$ cat src/rtl/booth_pkg.sv
// Shared definitions for the Booth multiplier arbiter: state encoding and
// default sizing for operands and the watchdog counter.
package booth_pkg;

    localparam int DEF_WIDTH   = 3;
    localparam int DEF_TIMEOUT = 31;

    function automatic int cnt_w(input int timeout);
        return $clog2(timeout + 1);
    endfunction

    localparam int DEF_TO_W = cnt_w(DEF_TIMEOUT);

    localparam logic [2:0] IDLE  = 3'd0;
    localparam logic [2:0] START = 3'd1;
    localparam logic [2:0] ARM   = 3'd2;
    localparam logic [2:0] WAIT  = 3'd3;
    localparam logic [2:0] ACK   = 3'd4;

    typedef enum logic [2:0] {
        S_IDLE  = IDLE,
        S_START = START,
        S_ARM   = ARM,
        S_WAIT  = WAIT,
        S_ACK   = ACK
    } state_e;

endpackage

$ cat src/rtl/rr_picker.sv
// Combinational round-robin select: first asserted request at or after the
// pointer, wrapping around the request vector.
module rr_picker #(
    parameter int NREQ = 2,
    parameter int IDW  = (NREQ > 1) ? $clog2(NREQ) : 1
) (
    input  logic [NREQ-1:0] req_i,
    input  logic [IDW-1:0]  ptr_i,
    output logic [IDW-1:0]  gid_o,
    output logic            any_o
);

    // Scan from farthest to nearest so the nearest asserted request wins.
    always_comb begin
        gid_o = '0;
        any_o = 1'b0;
        for (int k = NREQ - 1; k >= 0; k--) begin
            if (req_i[(int'(ptr_i) + k) % NREQ]) begin
                gid_o = IDW'((int'(ptr_i) + k) % NREQ);
                any_o = 1'b1;
            end
        end
    end

endmodule

$ cat src/rtl/booth_mul_arbiter.sv
// Round-robin arbiter sharing one Booth multiplier among NREQ requesters
// using a 4-phase req/done handshake, with a watchdog on the multiplier.
module booth_mul_arbiter
    import booth_pkg::*;
#(
    parameter int NREQ    = 2,
    parameter int WIDTH   = DEF_WIDTH,
    parameter int TIMEOUT = DEF_TIMEOUT
) (
    input  logic                 clk,
    input  logic                 rst,
    input  logic [NREQ-1:0]      req,
    input  logic [NREQ*WIDTH-1:0] op_a,
    input  logic [NREQ*WIDTH-1:0] op_b,
    output logic [NREQ-1:0]      done,
    output logic                 err,
    output logic [2*WIDTH-1:0]   res,
    output logic                 busy,
    output logic [WIDTH-1:0]     mul_multiplicador,
    output logic [WIDTH-1:0]     mul_multiplicando,
    output logic                 mul_start,
    input  logic                 mul_fin,
    input  logic [2*WIDTH-1:0]   mul_resultado
);

    localparam int IDW  = (NREQ > 1) ? $clog2(NREQ) : 1;
    localparam int TO_W = cnt_w(TIMEOUT);

    state_e             state_q, state_d;
    logic [IDW-1:0]     ptr_q, ptr_d;
    logic [IDW-1:0]     gid_q, gid_d;
    logic [WIDTH-1:0]   a_q, a_d;
    logic [WIDTH-1:0]   b_q, b_d;
    logic [2*WIDTH-1:0] res_q, res_d;
    logic               err_q, err_d;
    logic [TO_W-1:0]    wd_q, wd_d;
    logic [IDW-1:0]     pick_gid;
    logic               pick_any;
    logic               wd_expired;

    rr_picker #(.NREQ(NREQ), .IDW(IDW)) u_pick (
        .req_i (req),
        .ptr_i (ptr_q),
        .gid_o (pick_gid),
        .any_o (pick_any)
    );

    // Expiry on the TIMEOUT-th cycle spent in ARM+WAIT.
    assign wd_expired = (wd_q == TO_W'(TIMEOUT - 1));

    always_comb begin
        state_d = state_q;
        ptr_d   = ptr_q;
        gid_d   = gid_q;
        a_d     = a_q;
        b_d     = b_q;
        res_d   = res_q;
        err_d   = err_q;
        wd_d    = wd_q;
        case (state_q)
            S_IDLE: begin
                if (pick_any) begin
                    gid_d   = pick_gid;
                    a_d     = op_a[int'(pick_gid)*WIDTH +: WIDTH];
                    b_d     = op_b[int'(pick_gid)*WIDTH +: WIDTH];
                    state_d = S_START;
                end
            end
            S_START: begin
                wd_d    = '0;
                state_d = S_ARM;
            end
            S_ARM: begin
                wd_d = wd_q + TO_W'(1);
                if (wd_expired) begin
                    res_d   = '0;
                    err_d   = 1'b1;
                    state_d = S_ACK;
                end else if (!mul_fin) begin
                    state_d = S_WAIT;
                end
            end
            S_WAIT: begin
                wd_d = wd_q + TO_W'(1);
                if (mul_fin) begin
                    res_d   = mul_resultado;
                    err_d   = 1'b0;
                    state_d = S_ACK;
                end else if (wd_expired) begin
                    res_d   = '0;
                    err_d   = 1'b1;
                    state_d = S_ACK;
                end
            end
            S_ACK: begin
                if (!req[gid_q]) begin
                    err_d   = 1'b0;
                    ptr_d   = (int'(gid_q) == NREQ - 1) ? '0 : gid_q + IDW'(1);
                    state_d = S_IDLE;
                end
            end
            default: state_d = S_IDLE;
        endcase
    end

    always_ff @(posedge clk) begin
        if (rst) begin
            state_q <= S_IDLE;
            ptr_q   <= '0;
            gid_q   <= '0;
            a_q     <= '0;
            b_q     <= '0;
            res_q   <= '0;
            err_q   <= 1'b0;
            wd_q    <= '0;
        end else begin
            state_q <= state_d;
            ptr_q   <= ptr_d;
            gid_q   <= gid_d;
            a_q     <= a_d;
            b_q     <= b_d;
            res_q   <= res_d;
            err_q   <= err_d;
            wd_q    <= wd_d;
        end
    end

    assign done              = (state_q == S_ACK) ? (NREQ'(1) << gid_q) : '0;
    assign err               = err_q;
    assign res               = res_q;
    assign busy              = (state_q != S_IDLE);
    assign mul_start         = (state_q == S_START);
    assign mul_multiplicador = a_q;
    assign mul_multiplicando = b_q;

endmodule

$ cat config.mk
export PLATFORM = ihp-sg13g2
export DESIGN_NAME = booth_mul_arbiter
export DESIGN_NICKNAME = d
export VERILOG_FILES = /design/src/rtl/booth_pkg.sv /design/src/rtl/rr_picker.sv /design/src/rtl/booth_mul_arbiter.sv
export SDC_FILE = /design/constraint.sdc
export NUM_CORES = 1
export LEC_CHECK = 0
export ABC_AREA = 1
export BUFFER_PORTS_ARGS = -buffer_cell sg13g2_buf_2
export CAP_MARGIN = 10
export CORE_UTILIZATION = 52
export DETAILED_ROUTE_END_ITERATION = 8
export PLACE_DENSITY = 0.8
export SETUP_SLACK_MARGIN = 0.5
export SYNTH_ARGS = -nofsm -noshare
export SYNTH_HDL_FRONTEND = slang
export SYNTH_SLANG_ARGS = --single-unit
$ cat constraint.sdc
create_clock -name clk -period 1.3 [get_ports clk]
set_clock_uncertainty 0.15 [all_clocks]
set_input_delay 0 -clock clk [delete_from_list [all_inputs] [get_ports clk]]
set_output_delay 0 -clock clk [all_outputs]
set_load 0.01 [all_outputs]
After elaboration in Yosys (flattened, before gate mapping)
Index checks and enable logic that the tools add are counted.
{"block": "op_classes", "shift": 3, "reduce_logical": 10, "add_sub_neg": 3, "muxes": 28, "eq_ne": 9, "bitwise_logic": 2, "order_cmp": 3, "multipliers": 1}
{"op": "6-bit by 32-bit variable part select with 3-bit output", "n": 1}
{"op": "3-bit two-way mux", "n": 6}
{"op": "1-bit two-way mux", "n": 15}
{"op": "3-bit case mux with 5 select lines", "n": 1}
{"op": "6-bit two-way mux", "n": 2}
{"op": "6-bit case mux with 2 select lines", "n": 1}
{"op": "5-bit case mux with 2 select lines", "n": 1}
{"op": "3-bit by 2-bit == test with 1-bit output (second input constant)", "n": 2}
{"op": "3-bit inequality test (second input constant)", "n": 2}
{"op": "2-bit AND reduction", "n": 3}
{"op": "3-bit nonzero test", "n": 2}
{"op": "6-bit by 4-bit variable part select with 3-bit output", "n": 1}
{"op": "5-bit by 1-bit adder with 5-bit output (second input constant)", "n": 1}
{"op": "5-bit == test (second input constant)", "n": 1}
{"op": "1-bit by 2-bit less-than comparator with 1-bit output (second input constant)", "n": 2}
{"op": "2-bit inequality test (second input constant)", "n": 2}
{"op": "4-bit AND reduction", "n": 1}
{"op": "2-bit nonzero test", "n": 2}
{"op": "3-bit by 1-bit == test with 1-bit output (second input constant)", "n": 1}
{"op": "3-bit == test (second input constant)", "n": 1}
{"op": "3-bit zero test", "n": 1}
{"op": "2-bit by 3-bit less-than comparator with 1-bit output (second input constant)", "n": 1}
{"op": "1-bit by 2-bit multiplier with 3-bit output (second input constant)", "n": 1}
{"op": "1-bit case mux with 3 select lines", "n": 1}
{"op": "6 further kinds", "n": 7}
{"block": "totals", "input_bits": 23, "word_cells": 67, "out_inout_bits": 17, "regBits": 23}

Depth between registers and ports, before layout
Gate-level depths: netlist (run 1).
{"block": "logic_depth", "depth_word": 9, "ltp_mapped": 9, "ltp_nobuf": 9}

Cells and area by module
From an unflattened synthesis (run 1), not the netlist that was laid out.
{"block": "hier_totals", "hier_cells": 154, "area_unflattened_um2": 2277.0}
{"module": "booth_mul_arbiter", "instances": 1, "cells_per_inst": 150, "area_per_inst_um2": 2235.3, "seq_area_each_um2": 1126.7}
{"module": "rr_picker", "instances": 1, "cells_per_inst": 4, "area_per_inst_um2": 41.7, "seq_area_each_um2": 0.0}

Least setup slack after synthesis (run 1)
Ideal clock, no wire load.
{"block": "synth_path", "kind": "flip-flop to flip-flop", "from": "register state_q[1]", "to": "register state_q[0]", "n_path_buf": 0, "t_arrival_ps": 745, "required_time_ps": 1032, "slack_ps": 287, "stages_incl_launch_ff": 8, "path_cell_list": "dfrbpq_1 -> inv_1 -> nor2_2 -> nand3_1 -> nor2_1 -> nor2_1 -> nor2_1 -> nor2_1"}
{"block": "synth_between", "elab_chain_len": 3}
{"element": "start: declaration", "line_no": "booth_mul_arbiter.sv:29", "rtl": "state_e state_q, state_d;"}
{"element": "start signal: assignment", "line_no": "booth_mul_arbiter.sv:117", "rtl": "state_q <= state_d;"}
{"element": "3-bit by 2-bit == test with 1-bit output (tied with other cells)", "line_no": "booth_mul_arbiter.sv:60", "rtl": "case (state_q)"}
{"element": "3-bit inequality test (no line) / 2-bit inequality test (equally long branches)"}
{"element": "4-bit AND reduction (no line)"}
Several ways; a longest one is shown, not always the timed one.
A chain may end at the register's enable or synchronous reset.

Worst setup path after layout (run 1)
{"block": "layout_path", "from": "register state_q[2]", "to": "register err_q (netlist: err)"}
{"block": "layout_between", "elab_chain_len": 3}
{"element": "3-bit == test / 3-bit by 2-bit == test with 1-bit output (equally long branches)", "line_no": "booth_mul_arbiter.sv:60"}
{"element": "2-bit inequality test (no line) / 3-bit nonzero test (equally long branches)"}
{"element": "2-bit AND reduction (no line)"}
{"element": "end signal: assignment", "line_no": "booth_mul_arbiter.sv:123", "rtl": "err_q <= err_d;"}
{"element": "end: declaration", "line_no": "booth_mul_arbiter.sv:35", "rtl": "logic err_q, err_d;"}
Several ways; a longest one is shown, not always the timed one.

==> results of run 1 <==
-- stage by stage --
step           cell area, um2  hold WS (ns)
4_1_cts                  3550       -0.0351
3_5_place_dp             2830       0.00781
3_3_place_gp             2830        0.0105
6_report                 3710        0.0242
5_1_grt                  3710        0.0273
2_1_floorplan            2470       -0.0355
-- tightest hold or removal path, cell delays in order --
cell and delay (ns):
buf_2 0.08, a21oi_2 0.08, inv_2 0.09, a21oi_1 0.11
-- worst max path at each step --
stage / startpoint / to / slack, ns / depth (start not counted)
after global routing: state_q[2] / err / 0.002 / 6
after CTS: state_q[0] / mul_multiplicador[1] / 0.28 / 6
final: state_q[2] / err / 0.06 / 6
after detailed placement: state_q[1] / mul_multiplicando[1] / 0.18 / 7
after global placement: state_q[1] / res[1] / 0.20 / 5
after floorplan: state_q[1] / mul_multiplicador[0] / 0.34 / 6
-- layer usage --
metal | vias up | wire (um)
Metal1 | 775 | -
Metal2 | 799 | 3980
Metal3 | 144 | 2660
Metal4 | 6 | 1070
Metal5 | - | 8
-- final cells by class --
| type | instances | area, um2 | share of cell area |
|---|---|---|---|
| Sequential cell | 23 | 1140 | 0.308 |
| Multi-Input combinational cell | 116 | 1160 | 0.314 |
| Inverter | 21 | 134 | 0.0362 |
| Tie cell | 23 | 167 | 0.0449 |
| Clock inverter | 1 | 5.44 | 0.00147 |
| Clock buffer | 7 | 59.9 | 0.0161 |
| Timing Repair Buffer | 98 | 1040 | 0.280 |
-- cells in the final DEF (no fill, tap or decap) --
cell,synthesis,layout
inv_2,4,5
buf_4,0,1
o21ai_1,6,6
nand2_1,32,19
nor2_2,1,9
inv_1,17,15
inv_4,0,2
nor3_2,3,6
nor3_1,5,2
nor2_1,12,4
buf_2,0,50
dfrbpq_2,0,9
buf_1,2,30
nor2b_1,3,2
nor2b_2,0,1
a21oi_1,25,16
tiehi,1,23
nand2_2,1,14
nand2b_1,12,12
dfrbpq_1,23,14
nand3_1,13,13
dlygate4sd3_1,0,21
buf_8,0,3
a21oi_2,3,12
-- flip-flops by register name, summed over array words and instances, names as in the netlist --
register and cells:
ptr_q 1, gid_q 1, res 6, err 1, wd_q 5, mul_multiplicando 3
state_q 3, mul_multiplicador 3
-- power by group --
group          total [uW]  internal, uW  switching [uW]
clock                 267          96.9             170
combinational         981           434             547
sequential           1200          1120            76.3
total                2440          1650             793
-- repair_timing --
| action | in CTS | in global routing |
|---|---|---|
| pin swaps | 16 | 9 |
| endpoints found under the hold margin | 23 | 0 |
| resized for setup | 26 | 19 |
| hold buffers | 21 | 0 |
| setup endpoints to repair | 27 | 27 |
| setup buffers | 24 | 11 |
-- kinds of logic (layout without fill, tap and decap cells) --
logic type,count (synthesis),count (layout),share of synthesized area
buffers and inverters,23,127,0.0596
AND/OR/NAND/NOR,82,82,0.302
other,1,23,0.00318
AO/OA/AOI/OAI,34,34,0.142
flip-flops,23,23,0.493
==> run_results.csv, run 1 <==
group,metric,value,unit
setup_path,rr_endpoint,"err",
route,routedWlPerCell,26.7,um
clock_network,cts_tree,"built",
logic_synthesis,ys_ff_latch,23,
placed_design,hpwl,3.76,mm
placed_design,dp_cells,225,
power,p_leak,0.0681,uW
setup_path,crit_chain,"inv_4 > nor3_2 > a21oi_1 > nor2_2 > nor2_1 > nor3_1",
logic_synthesis,ys_top_cells_by_count,"nand2_1 (32), a21oi_1 (25), dfrbpq_1 (23), inv_1 (17), nand3_1 (13)",
logic_synthesis,yosysUniqueCellTypes,17,
route,drc,0,
job,max-cap-violations,0,
setup_path,cp_data_arrival_time,1.16,ns
grt,grt_pass1_vias,1495,
logic_synthesis,yosys_warnings,1,
grt,top_usage_layer,"Metal2",
placed_design,portBuffers,39,
grt,grtUsagemetal2,0.235,
logic_synthesis,postSynthAreaPerCell,14.0,um2
timing,drv_fanout,0,
worst_hold_path,hold_path_class,"in2reg",
route,viasPerCell,5.97,
route,vias,1724,
floorplanning,rows,17,
cells_and_area,drive_gt1_frac,0.388,
clock_network,cts_sinks,23,
timing,hold_viol,0,
setup_path,r2r_slack,0.06,ns
route,drt-total-wl,7.72,mm
setup_path,r2r_cells,6,
clock_network,clkTransAtPathRegs,0.08,ns
timing,rsz0062_at_grt,"true",
grt,grt.metal3_usage,0.105,
timing,finalCriticalPeriod,1.24,ns
cells_and_area,fillers,130,
logic_synthesis,synth.largest_area_cell,"dfrbpq_1",
setup_path,critPathSlowestCell,"dfrbpq_2",
placed_design,gp_congestion,0.506,
clock_network,h-tree-depth,2,
grt,grt_use_metal4,0.0170,
clock_network,clock-root-buffer,"buf_2",
logic_synthesis,syn_inst,163,
outcome,status,"completed",
worst_hold_path,hold_end,"gid_q",
timing,tightest_slew,0.208,ns
clock_network,cts_buffers,5,
route,firstDrtPassIters,4,
power,peakVddDrop,7490,uV
floorplanning,die_h,101,um
floorplanning,core,0.00423,mm2
worst_hold_path,hold_start,"req[0]",
setup_path,cp_top_family,"simple AND/OR/NAND/NOR gates",
clock_network,cts_buffer_depth,2,
timing,slew_headroom,0.917,
floorplanning,io_pins,40,
setup_path,criticalPathCategory,"reg2reg",
timing,fin_ws,0.0575,ns
floorplanning,start_util,0.541,
floorplanning,tap_cells,0,
power,total_power,2440,uW
floorplanning,die-width,101,um
grt,grt_pass1_wl,9.70,mm
grt,track_usage,0.0842,
setup_path,slowest_delay,0.24,ns
timing,report.final.slew_viol_count,0,
timing,period_share,0.956,
logic_synthesis,synth.most_common_cell,"nand2_1",
setup_path,worst-path-buf-inv,1,
clock_network,worstSkewPairLatency,0.21,ns
floorplanning,die_area,0.0103,mm2
grt,antenna_found_initial,0,
timing,finalSetupViolCount,0,
placed_design,dp_slack,0.183,ns
setup_path,startpoint_type,"flip-flop",
power,p_per_area,658,mW/mm2
setup_path,regToRegStartpoint,"state_q[2]",
grt,globalRoute.totalOverflow,0,
logic_synthesis,synth.top_cell.area_share,0.493,
setup_path,path_max_fanout,4,
logic_synthesis,ys.flop_type,"dfrbpq_1",
cells_and_area,fin_util,0.879,
logic_synthesis,yosys-top-cells-area,"dfrbpq_1 (49%), nand2_1 (10%), a21oi_1 (9.9%)",
setup_path,cp-end-kind,"flip-flop",
route,first_iter_violations,139,
logic_synthesis,ys_seq_area_frac,0.493,
cells_and_area,final_cells,289,
route,ant_nets,0,
cells_and_area,area_growth,62.6,%
timing,setup_tns,0,ns
logic_synthesis,syn_area,0.00228,mm2
worst_hold_path,worstHoldPathCells,4,
setup_path,required,1.21,ns
cells_and_area,nNetsFinal,311,
cells_and_area,antennaDiodeCount,0,
timing,fmax,805,MHz
grt,grt_max_degree,9,
No activity file was read; power rests on OpenSTA's default activity.
==> inputs of run 2 (changes only) <==
Settings changed: RECOVER_POWER from default to 50.
==> run_results.csv, run 2 (same netlist as run 1, synthesis figures left out) <==
group,metric,value,unit
timing,drv_fanout,0,
clock_network,clkTransAtPathRegs,0.08,ns
cells_and_area,fin_util,0.872,
timing,tightest_slew,0.206,ns
clock_network,h-tree-depth,2,
setup_path,rr_endpoint,"err",
floorplanning,die_area,0.0103,mm2
placed_design,dp_cells,225,
setup_path,regToRegStartpoint,"state_q[0]",
route,firstDrtPassIters,5,
setup_path,r2r_cells,5,
floorplanning,die-width,101,um
setup_path,r2r_slack,0.07,ns
grt,grt_pass1_vias,1495,
power,total_power,2430,uW
route,metal4WireLength,1.00,mm
cells_and_area,area_growth,61.3,%
timing,rsz0062_at_grt,"true",
clock_network,cts_buffer_depth,2,
grt,grt_pass1_wl,9.70,mm
cells_and_area,nNetsFinal,311,
setup_path,required,1.22,ns
timing,setup_tns,0,ns
floorplanning,rows,17,
worst_hold_path,hold_start,"req[1]",
job,max-cap-violations,0,
floorplanning,core,0.00423,mm2
cells_and_area,drive_gt1_frac,0.332,
cells_and_area,largest_register_ffs,6,
outcome,status,"completed",
floorplanning,die_h,101,um
cells_and_area,final_common_cell,"buf_1",
worst_hold_path,worstHoldPathCells,5,
clock_network,cts_buffers,5,
placed_design,portBuffers,39,
route,drt-total-wl,7.70,mm
clock_network,clock-root-buffer,"buf_2",
power,p_per_area,658,mW/mm2
floorplanning,io_pins,40,
setup_path,cp_data_arrival_time,1.14,ns
route,ant_nets,0,
route,drc,0,
timing,finalSetupViolCount,0,
cells_and_area,antennaDiodeCount,0,
power,peakVddDrop,7400,uV
worst_hold_path,hold_path_class,"in2reg",
clock_network,cts_sinks,23,
route,vias,1736,
route,first_iter_violations,111,
placed_design,gp_congestion,0.506,
clock_network,worstSkewPairLatency,0.21,ns
setup_path,path_max_fanout,5,
floorplanning,tap_cells,0,
setup_path,cp-end-kind,"flip-flop",
cells_and_area,final_cells,289,
timing,period_share,0.945,
clock_network,cts_tree,"built",
timing,finalCriticalPeriod,1.23,ns
worst_hold_path,hold_end,"ptr_q",
grt,grt_max_degree,9,
grt,track_usage,0.0842,
cells_and_area,layout_common_cells,"buf_1 (44), buf_2 (36), tiehi (23), dlygate4sd3_1 (21), nand2_1 (19)",
timing,fmax,814,MHz
grt,antenna_found_initial,0,
placed_design,hpwl,3.76,mm
timing,finalHoldWorstSlack,0.0211,ns
timing,report.final.slew_viol_count,0,
route,routedWlPerCell,26.7,um
timing,slew_headroom,0.918,
setup_path,startpoint_type,"flip-flop",
route,wl_metal2,4.05,mm
route,viasPerCell,6.01,
route,metal3WireLength,2.63,mm
timing,hold_viol,0,
setup_path,criticalPathCategory,"reg2reg",
floorplanning,start_util,0.541,
power,p_leak,0.0667,uW
grt,globalRoute.totalOverflow,0,
run 2: cell count changes in the layout (fill, tap and decap cells not counted):
cell / change
inv_1: +1
dfrbpq_1: +1
dfrbpq_2: -1
buf_2: -14
inv_2: -1
buf_1: +14
run 2: layout make-up:
| cell class | count | area (um2) |
|---|---|---|
| fill | 143 | 541 |
| clock inverter | 1 | 5.44 |
| timing repair buffer | 98 | 1010 |
| sequential | 23 | 1140 |
| multi-input combinational | 116 | 1160 |
| tie | 23 | 167 |
| inverter | 21 | 132 |
| clock buffer | 7 | 59.9 |
run 2: metrics by stage:
stage | instance area (um2) | setup WS, ns
after detailed placement | 2830 | 0.183
after global placement | 2830 | 0.196
after global routing | 3690 | 0.0218
after floorplan | 2470 | 0.344
final | 3690 | 0.0713
after CTS | 3550 | 0.284
run 2: worst max path at each step:
| stage | from | to | slack, ns | cells after the start |
|---|---|---|---|---|
| after global placement | state_q[1] | res[1] | 0.20 | 5 |
| after floorplan | state_q[1] | mul_multiplicador[0] | 0.34 | 6 |
| after CTS | state_q[0] | mul_multiplicador[1] | 0.28 | 6 |
| after detailed placement | state_q[1] | mul_multiplicando[1] | 0.18 | 7 |
| final | state_q[0] | err | 0.07 | 5 |
| after global routing | state_q[2] | err | 0.02 | 6 |
run 2: per-layer routing:
metal   track usage  part of all wire  vias up
Metal2        0.235              0.53      823
Metal1            -                 -      777
Metal3        0.105              0.34      133
Metal4       0.0170              0.13        3
Metal5            0            0.0023        -
run 2: critical path: stages, from the launching register on:
cell and delay [ns]:
dfrbpq_1 0.26, nor3_2 0.18, a21oi_1 0.19, nor2_2 0.12, nor2_1 0.06, nor3_1 0.13
run 2: power by group:
group / internal, uW / total [uW] / switching, uW
Clock: 96.8 / 263 / 167
Combinational: 419 / 968 / 549
Sequential: 1120 / 1190 / 75.7
Total: 1630 / 2430 / 791
run 2: timing repair:
item	4_1_cts	5_1_grt
hold buffers	21	0
setup buffers	24	11
gates resized for setup	26	19
setup endpoints to repair	27	27
hold endpoints to repair	23	0
pin swaps	16	9
==> inputs of run 3 (changes only) <==
Settings changed: CORE_MARGIN from default to 25, CORE_UTILIZATION 52 to 50, PLACE_DENSITY 0.8 to 0.78.
==> run_results.csv, run 3 (same netlist as run 1, synthesis figures left out) <==
group,metric,value,unit
outcome,status,"finished, violations left",
outcome,violations,"negative hold slack",
route,metal4WireLength,760,um
placed_design,portBuffers,39,
floorplanning,die_area,0.0138,mm2
setup_path,rr_endpoint,"res[3]",
timing,drv_fanout,0,
setup_path,crit_chain,"inv_2 > nor2_2 > buf_1 > buf_1 > a21oi_2 > nand2_1 > a21oi_1",
cells_and_area,largest_register_ffs,6,
cells_and_area,layout_common_cells,"buf_1 (50), buf_2 (35), nand2_1 (23), tiehi (23), dlygate4sd3_1 (22)",
route,routedWlPerCell,24.2,um
clock_network,clock-root-buffer,"buf_2",
setup_path,path_max_fanout,7,
timing,tightest_slew,0.191,ns
timing,slew_headroom,0.924,
worst_hold_path,hold_end,"state_q[0]",
clock_network,cts_tree,"built",
cells_and_area,antennaDiodeCount,0,
setup_path,r2r_slack,0.13,ns
setup_path,crit_top_cell,"buf_1",
grt,globalRoute.totalOverflow,0,
route,drc,0,
timing,finalCriticalPeriod,1.17,ns
clock_network,cts_hold_buffers,22,
timing,rsz0062_at_grt,"true",
route,wl_metal2,3.82,mm
route,vias,1619,
route,top_layer,"Metal5",
setup_path,critPathSlowestCell,"dfrbpq_1",
worst_hold_path,hold_start,"rst",
power,p_leak,0.0698,uW
power,p_per_area,646,mW/mm2
floorplanning,tap_cells,0,
floorplanning,die_h,118,um
placed_design,gp_congestion,0.538,
worst_hold_path,worstHoldPathCells,4,
setup_path,regToRegStartpoint,"state_q[1]",
grt,antenna_found_initial,0,
cells_and_area,final_common_cell,"buf_1",
power,p_comb_frac,0.388,
timing,report.final.slew_viol_count,0,
timing,hold_viol,6,
worst_hold_path,hold_path_class,"in2reg",
power,power_switching,767,uW
grt,grt_max_degree,9,
setup_path,r2r_cells,7,
setup_path,slowest_delay,0.29,ns
power,total_power,2390,uW
clock_network,cts_buffer_depth,2,
cells_and_area,area_growth,62.0,%
grt,track_usage,0.0642,
setup_path,cp_data_arrival_time,1.12,ns
cells_and_area,final_area,0.00370,mm2
clock_network,worstSkewPairLatency,0.21,ns
route,metal3WireLength,2.49,mm
timing,finalHoldWorstSlack,-0.0505,ns
route,ant_nets,0,
power,pwr-share-clk,0.109,
power,p_int,1620,uW
timing,finalSetupViolCount,0,
clock_network,cts_buffers,5,
setup_path,cp-end-kind,"flip-flop",
grt,grt_pass1_wl,9.80,mm
job,max-cap-violations,0,
floorplanning,io_pins,40,
clock_network,cts_sinks,23,
route,firstDrtPassIters,4,
clock_network,h-tree-depth,2,
placed_design,placed_area,0.00283,mm2
timing,setup_tns,0,ns
power,switching_share,0.321,
floorplanning,core,0.00429,mm2
floorplanning,rows,17,
power,seqPwrFrac,0.503,
setup_path,crit_start,"state_q[1]",
setup_path,criticalPathCategory,"reg2reg",
timing,fmax,851,MHz
setup_path,required,1.24,ns
floorplanning,start_util,0.533,
route,viasPerCell,5.53,
grt,grt_pass1_vias,1481,
timing,period_share,0.903,
setup_path,startpoint_type,"flip-flop",
placed_design,hpwl,3.99,mm
floorplanning,die-width,118,um
cells_and_area,drive_gt1_frac,0.314,
cells_and_area,nNetsFinal,315,
route,drt-total-wl,7.09,mm
route,first_iter_violations,104,
power,peakVddDrop,8060,uV
cells_and_area,fillers,143,
clock_network,clkTransAtPathRegs,0.08,ns
## run 3: critical path: cells and delay by family (launching register included)
family	cells	cell delay [ns]
flops	1	0.29
compound gates	2	0.20
simple gates	2	0.17
buf+inv	3	0.27
## run 3: area by class of cell
type                       count  area [um2]  area share
clock inverter                 1        5.44     0.00147
clock buffer                   7        59.9      0.0162
timing repair buffer         102        1030       0.278
multi-input combinational    116        1160       0.313
inverter                      21         140      0.0378
sequential                    23        1140       0.308
tie                           23         167      0.0451
## run 3: metrics by stage
step	worst slack [ns]	util	std cells
global route	0.0755	0.863	293
global placement	0.198	0.661	225
CTS	0.264	0.829	277
finish	0.125	0.863	293
floorplan	0.344	-	185
detailed placement	0.191	0.661	225
## run 3: worst max path at each step
stage / endpoint / slack [ns] / depth (start not counted)
CTS: mul_multiplicador[0] / 0.26 / 6
floorplan: mul_multiplicador[0] / 0.34 / 6
detailed placement: mul_multiplicando[0] / 0.19 / 7
global placement: mul_multiplicador[0] / 0.20 / 6
finish: res[3] / 0.13 / 7
global route: res[3] / 0.08 / 7
## run 3: power groups by stage
stage	Clock, uW	Combinational [uW]	Sequential [uW]
global placement	0	504	1210
floorplan	0	319	1220
CTS	256	791	1200
finish	261	927	1200
detailed placement	0	512	1220
global route	288	995	1210
## run 3: repair_timing
item                                    in CTS  in global routing
endpoints found under the setup margin      27                 27
resized for setup                           28                 18
pin swaps                                   18                 12
setup buffers                               22                 16
endpoints found under the hold margin       18                  6
## run 3: metal layers
metal	up-vias	global-route usage
Metal3	104	0.0820
Metal5	-	0
Metal1	780	-
Metal4	6	0.00505
Metal2	729	0.182
